**src/rtl/data_serializer.sv**
```systemverilog
// Frame serializer: captures STAGE parallel words on load and emits them one per
// handshake with start/done framing. Define DATA_SERIALIZER_REVERSE_EN to send the last word first.
module data_serializer #(
  parameter int STAGE  = 8,
  parameter int DWIDTH = 8
) (
  input  logic              clk,
  input  logic              rst,
  input  logic              load,
  input  logic [DWIDTH-1:0] data_d [0:STAGE-1],
  input  logic              out_ready,
  output logic              start,
  output logic [DWIDTH-1:0] data,
  output logic              out_valid,
  output logic              busy,
  output logic              done
);

  localparam int IW = (STAGE > 2) ? $clog2(STAGE) : 1;
  localparam logic [IW-1:0] LAST = IW'(STAGE - 1);

  typedef enum logic [1:0] {IDLE, START, SEND, DONE} state_t;

  state_t            state_q, state_d;
  logic [IW-1:0]     idx_q;
  logic [IW-1:0]     sel;
  logic [DWIDTH-1:0] frame_q [0:STAGE-1];
  logic              capture;
  logic              idx_inc;

  // The index always counts up; reverse order is a mapping onto the buffer.
`ifdef DATA_SERIALIZER_REVERSE_EN
  assign sel = LAST - idx_q;
`else
  assign sel = idx_q;
`endif

  always_ff @(posedge clk) begin
    if (rst) begin
      state_q <= IDLE;
      idx_q   <= '0;
      for (int i = 0; i < STAGE; i++) frame_q[i] <= '0;
    end else begin
      state_q <= state_d;
      if (capture) begin
        frame_q <= data_d;
        idx_q   <= '0;
      end else if (idx_inc) begin
        idx_q <= idx_q + 1'b1;
      end
    end
  end

  always_comb begin
    state_d   = state_q;
    start     = 1'b0;
    out_valid = 1'b0;
    busy      = 1'b0;
    done      = 1'b0;
    data      = '0;
    capture   = 1'b0;
    idx_inc   = 1'b0;
    case (state_q)
      IDLE: begin
        if (load) begin
          capture = 1'b1;
          state_d = START;
        end
      end
      START: begin
        start   = 1'b1;
        busy    = 1'b1;
        state_d = SEND;
      end
      SEND: begin
        busy      = 1'b1;
        out_valid = 1'b1;
        data      = frame_q[sel];
        // Last transfer leaves the index parked at LAST instead of wrapping.
        if (out_ready) begin
          if (idx_q == LAST) state_d = DONE;
          else               idx_inc = 1'b1;
        end
      end
      DONE: begin
        busy    = 1'b1;
        done    = 1'b1;
        state_d = IDLE;
      end
      default: state_d = IDLE;
    endcase
  end

endmodule
```
**config.mk**
```make
export PLATFORM = ihp-sg13g2
export DESIGN_NAME = data_serializer
export DESIGN_NICKNAME = d
export VERILOG_FILES = /design/src/rtl/data_serializer.sv
export SDC_FILE = /design/constraint.sdc
export NUM_CORES = 1
export LEC_CHECK = 0
export BUFFER_PORTS_ARGS = -buffer_cell sg13g2_buf_2
export CAP_MARGIN = 20
export CORE_MARGIN = 30
export CORE_UTILIZATION = 50
export DETAILED_ROUTE_END_ITERATION = 8
export PLACE_DENSITY_LB_ADDON = 0.25
export SLEW_MARGIN = 20
export SYNTH_ARGS = -nofsm -noshare
export SYNTH_HDL_FRONTEND = slang
export SYNTH_SLANG_ARGS = --single-unit
```
**constraint.sdc**
```tcl
create_clock -name clk -period 1.4 [get_ports clk]
set_clock_uncertainty 0.1 [all_clocks]
set_input_delay 0.35 -clock clk [delete_from_list [all_inputs] [get_ports clk]]
set_output_delay 0.35 -clock clk [all_outputs]
set_load 0.005 [all_outputs]
```
# After elaboration in Yosys (flattened, before gate mapping)
# Cells that the tools add are included.
# classes
shifts	0
n_mux	17
div	0
bitwise_logic	1
multipliers	0
add_sub_neg	1
reduce_logical	4
n_eq_ne	7
order_cmp	1
# ops
operator	n
$bmux W8 S3	1
$mux W8	3
$mux W1	9
$pmux W2 S4	1
$mux W2	3
$ne A2 B2 Y1 const B	3
$eq A2 B2 Y1 const B	2
$ge A4 B4 Y1 const B	1
$not A3 Y4	1
$add A3 B1 Y3 const B	1
$eq A3 B3 Y1 const B	1
$reduce_and A3 Y1	1
$reduce_or A3 Y1	1
$eq A2 B1 Y1 const B	1
$logic_not A2 Y1	1
$reduce_or A2 Y1	1
# totals
word_cells	41
latchBits	0
in_bits	68
reg_bits	69
ramBits	0
n_memories	0
mem_bits_ro	0

# Depth between registers and ports, before layout
# depth
depth_word	5
mapped_depth	6
ltp_nobuf	4

# Least setup slack after synthesis
# Ideal clock, no wire load.
# synth_timing
kind	register -> output
start	register idx_q[1]
end	output data[0]
path_stages_with_launch	6
path_slack_ns	0.168
arrival_ns	0.782
t_required_ns	0.950
path_buffers	2
cell_sequence	dfrbpq_1 buf_16 buf_16 mux2_1 mux4_1 and2_1
# synth_between
elab_chain_len	5
# synth_rtl
element	line	rtl
start, declared	25	logic [IW-1:0] idx_q;
start signal, assigned	49	idx_q <= idx_q + 1'b1;
$not A3 Y4 (not written as such)	78	data = frame_q[sel];
$bmux W8 S3	78	
$mux W8 (not written as such) (2 in a row)	78	
$mux W8	63	case (state_q)
end, declared	13	output logic [DWIDTH-1:0] data,
# Every way passes these cells. The select of a mux whose other input is x is not followed.

# Worst setup path in the final report
# layout_timing
start	register idx_q[1]
end	output data[6]
# The elaborated chain is that of the path after synthesis.

==> run_results.csv <==
group,metric,value,unit
outcome,outcome,"finished with violations",
outcome,violations,"fanout limit, setup timing",
clock_network,cts.sinks,69,
floorplanning,die_h,177,um
clock_network,clock_latency,0.33,ns
detailed_routing,wl_per_cell,27.7,um
timing,layout_min_cycle_time,1.69,ns
yosys,seq_area_frac_synth,0.496,
timing,slew_headroom,0.923,
final_layout,n_antenna_cell,0,
placed_design,io_buffers,79,
critical_path,startpoint,"idx_q[1]",
critical_path,critPathSlowestCell,"dfrbpq_2",
grt,antenna_found_initial,0,
detailed_routing,wl_metal4,706,um
grt,grt_use_total,0.0715,
floorplanning,rows,30,
power,power_density,554,nW/um^2
floorplanning,nWellTaps,0,
final_layout,stdcell_area,8660,um^2
detailed_routing,wl_metal2,8250,um
critical_path,crit_family,"multiplexers",
yosys,ys_ff_latch,69,
detailed_routing,drtPass1Iterations,4,
final_layout,fillerInstances,665,
power,clockPowerShare,0.304,
critical_path,cp_max_fo,8,
detailed_routing,dr.first_iter.drc_count,240,
yosys,synthDistinctLibCells,24,
floorplanning,core_area,13200,um^2
clock_network,postCtsHoldBufs,0,
floorplanning,die-area,31200,um^2
power,p_leak,332,nW
final_layout,utilization,0.657,
clock_network,htreeDepth,4,
flow_run,drv_cap,0,
critical_path,critical_path_required,0.95,ns
timing,rsz0062_at_grt,"true",
grt,grt_pass1_wl,24600,um
timing,drv_fanout,1,
timing,setup_violations,9,
detailed_routing,num_vias,3326,
hold_path,hp-start,"data_d[36]",
critical_path,cp-start-kind,"flop",
power,ir_drop,5.27,mV
timing,slew_viol_final,0,
critical_path,end_kind,"primary output",
power,combPwrFrac,0.098,
critical_path,worstSetupPathType,"reg2out",
clock_network,clk_pin_slew,0.03,ns
yosys,syn_avg_cell_area,18.2,um^2
critical_path,critPathBufInv,2,
power,p_int,0.00390,W
clock_network,cts-root-buf,"buf_4",
placed_design,gp_congestion,0.536,
power,p_seq_frac,0.599,
placed_design,place_area,8110,um^2
timing,setup_ws,-0.291,ns
critical_path,arrival,1.24,ns
yosys,syn_inst,375,
grt,grt_max_degree,17,
yosys,synth_top_area_frac,0.496,
grt,overflow,0,
yosys,yosys_warnings,1,
floorplanning,ios,80,
detailed_routing,viasPerCell,5.70,
timing,fin_crit_sh,1.21,
power,netSwitchingPower,0.000892,W
grt,grt_pass1_vias,3500,
yosys,synth_top_cell_by_area,"dfrbpq_1",
detailed_routing,metal3_length,7250,um
timing,hold_violations,0,
detailed_routing,drcViolationCount,0,
final_layout,drive_gt1_frac,0.205,
floorplanning,start_util,0.517,
yosys,synth.area.top_cells,"dfrbpq_1 50%, a21oi_1 8.8%, mux2_1 8.8%",
timing,max_freq,591,MHz
yosys,syn_area,6810,um^2
detailed_routing,final_antenna_net_count,0,
clock_network,cts_buffers,17,
floorplanning,die_w,177,um
critical_path,r2r_start,"state_q[1]",
final_layout,syn_to_final_growth,27.1,%
critical_path,cpPeakStageDelay,0.25,ns
placed_design,dpl.hpwl,13400,um
critical_path,path_cells,"buf_8 > mux2_1 > mux4_1 > and2_1 > buf_2",
hold_path,hold_path_class,"in2reg",
final_layout,nets,643,
timing,tightest_slew,0.193,ns
detailed_routing,drt_wl_total,16200,um
clock_network,cts_tree,"done",
clock_network,clock_path_buffers,2,
power,switching_share,0.186,
-- registers in the layout (all words and copies together), names as in the netlist --
| signal | cells |
|---|---|
| frame_q | 64 |
| idx_q | 3 |
| state_q | 2 |
-- final cells by class --
type	count	area [um^2]	share of cell area
Clock buffer	17	392	0.0453
Clock inverter	11	59.9	0.00691
Inverter	3	18.1	0.00210
Multi-Input combinational cell	260	2910	0.336
Sequential cell	69	3380	0.391
Tie cell	69	501	0.0578
Timing Repair Buffer	155	1400	0.161
-- cell usage after synthesis --
library cell,instances
nor4_1,2
nand4_1,1
nand3_1,65
nand2_1,1
mux4_1,8
buf_16,3
and2_1,10
tiehi,1
buf_2,14
nor3_1,1
mux2_1,33
nor2b_1,1
inv_1,3
nor2b_2,1
a221oi_1,1
buf_8,1
buf_4,5
nor2_2,1
buf_1,19
o21ai_1,64
dfrbpq_1,69
a21oi_1,66
nor2_1,3
and4_1,2
-- cell usage in the layout (no fill, tap or decap), types with 3 or more instances in the layout --
master / n
a21oi_1: 66
and2_1: 10
buf_1: 56
buf_2: 92
buf_8: 22
dfrbpq_1: 68
inv_1: 13
mux2_1: 33
mux4_1: 8
nand3_1: 65
nor2_1: 3
o21ai_1: 64
tiehi: 69
-- worst register-to-register path, stage by stage (launching register included) --
cell and delay (ns):
dfrbpq_1 0.22, nor2_2 0.11, buf_1 0.13, buf_2 0.15
buf_1 0.17, nand3_1 0.13, a21oi_1 0.10
-- power groups by stage --
stage | registers [W] | clock network [W] | logic (W)
global placement | 0.00290 | 0 | 0.000442
CTS | 0.00287 | 0.00148 | 0.000462
floorplan | 0.00287 | 0 | 0.000295
global route | 0.00288 | 0.00155 | 0.000523
detailed placement | 0.00290 | 0 | 0.000455
finish | 0.00287 | 0.00146 | 0.000469
-- layer usage --
metal,part of all wire,vias to the layer above,track usage
Metal1,-,1778,-
Metal2,0.51,1480,0.175
Metal3,0.45,68,0.115
Metal4,0.044,0,0.00330
Metal5,0,-,0
-- per-stage QoR --
stage	setup WS [ns]	setup TNS, ns	hold WS, ns	std cells	total power [W]
2_1_floorplan	0.168	0	0.185	443	0.00317
3_3_place_gp	0.0104	0	0.196	551	0.00334
3_5_place_dp	-0.0292	-0.143	0.198	551	0.00335
4_1_cts	-0.307	-2.34	0.0747	584	0.00481
5_1_grt	-0.373	-2.91	0.0715	584	0.00496
6_report	-0.291	-2.22	0.0843	584	0.00480
-- kinds of logic after synthesis --
family,Yosys count,synth area share
AO/OA/AOI/OAI,131,0.175
buffers and inverters,45,0.0754
flip-flops,69,0.496
multiplexers,41,0.133
other,1,0.00107
AND/OR/NAND/NOR,88,0.119
-- final timing paths --
check | to | slack [ns] | cells after the start
hold / removal | frame_q[36] | 0.08 | 3
setup reg to reg | frame_q[38] | 0.15 | 6
hold reg to reg | frame_q[50] | 0.21 | 2
setup / recovery | data[6] | -0.29 | 5
-- timing repair --
action	in CTS	in global routing
endpoints found under the setup margin	10	18
setup buffers	5	0
resized for setup	9	4
pin swaps	2	0
Note: power is estimated with default switching activity, not from simulation.
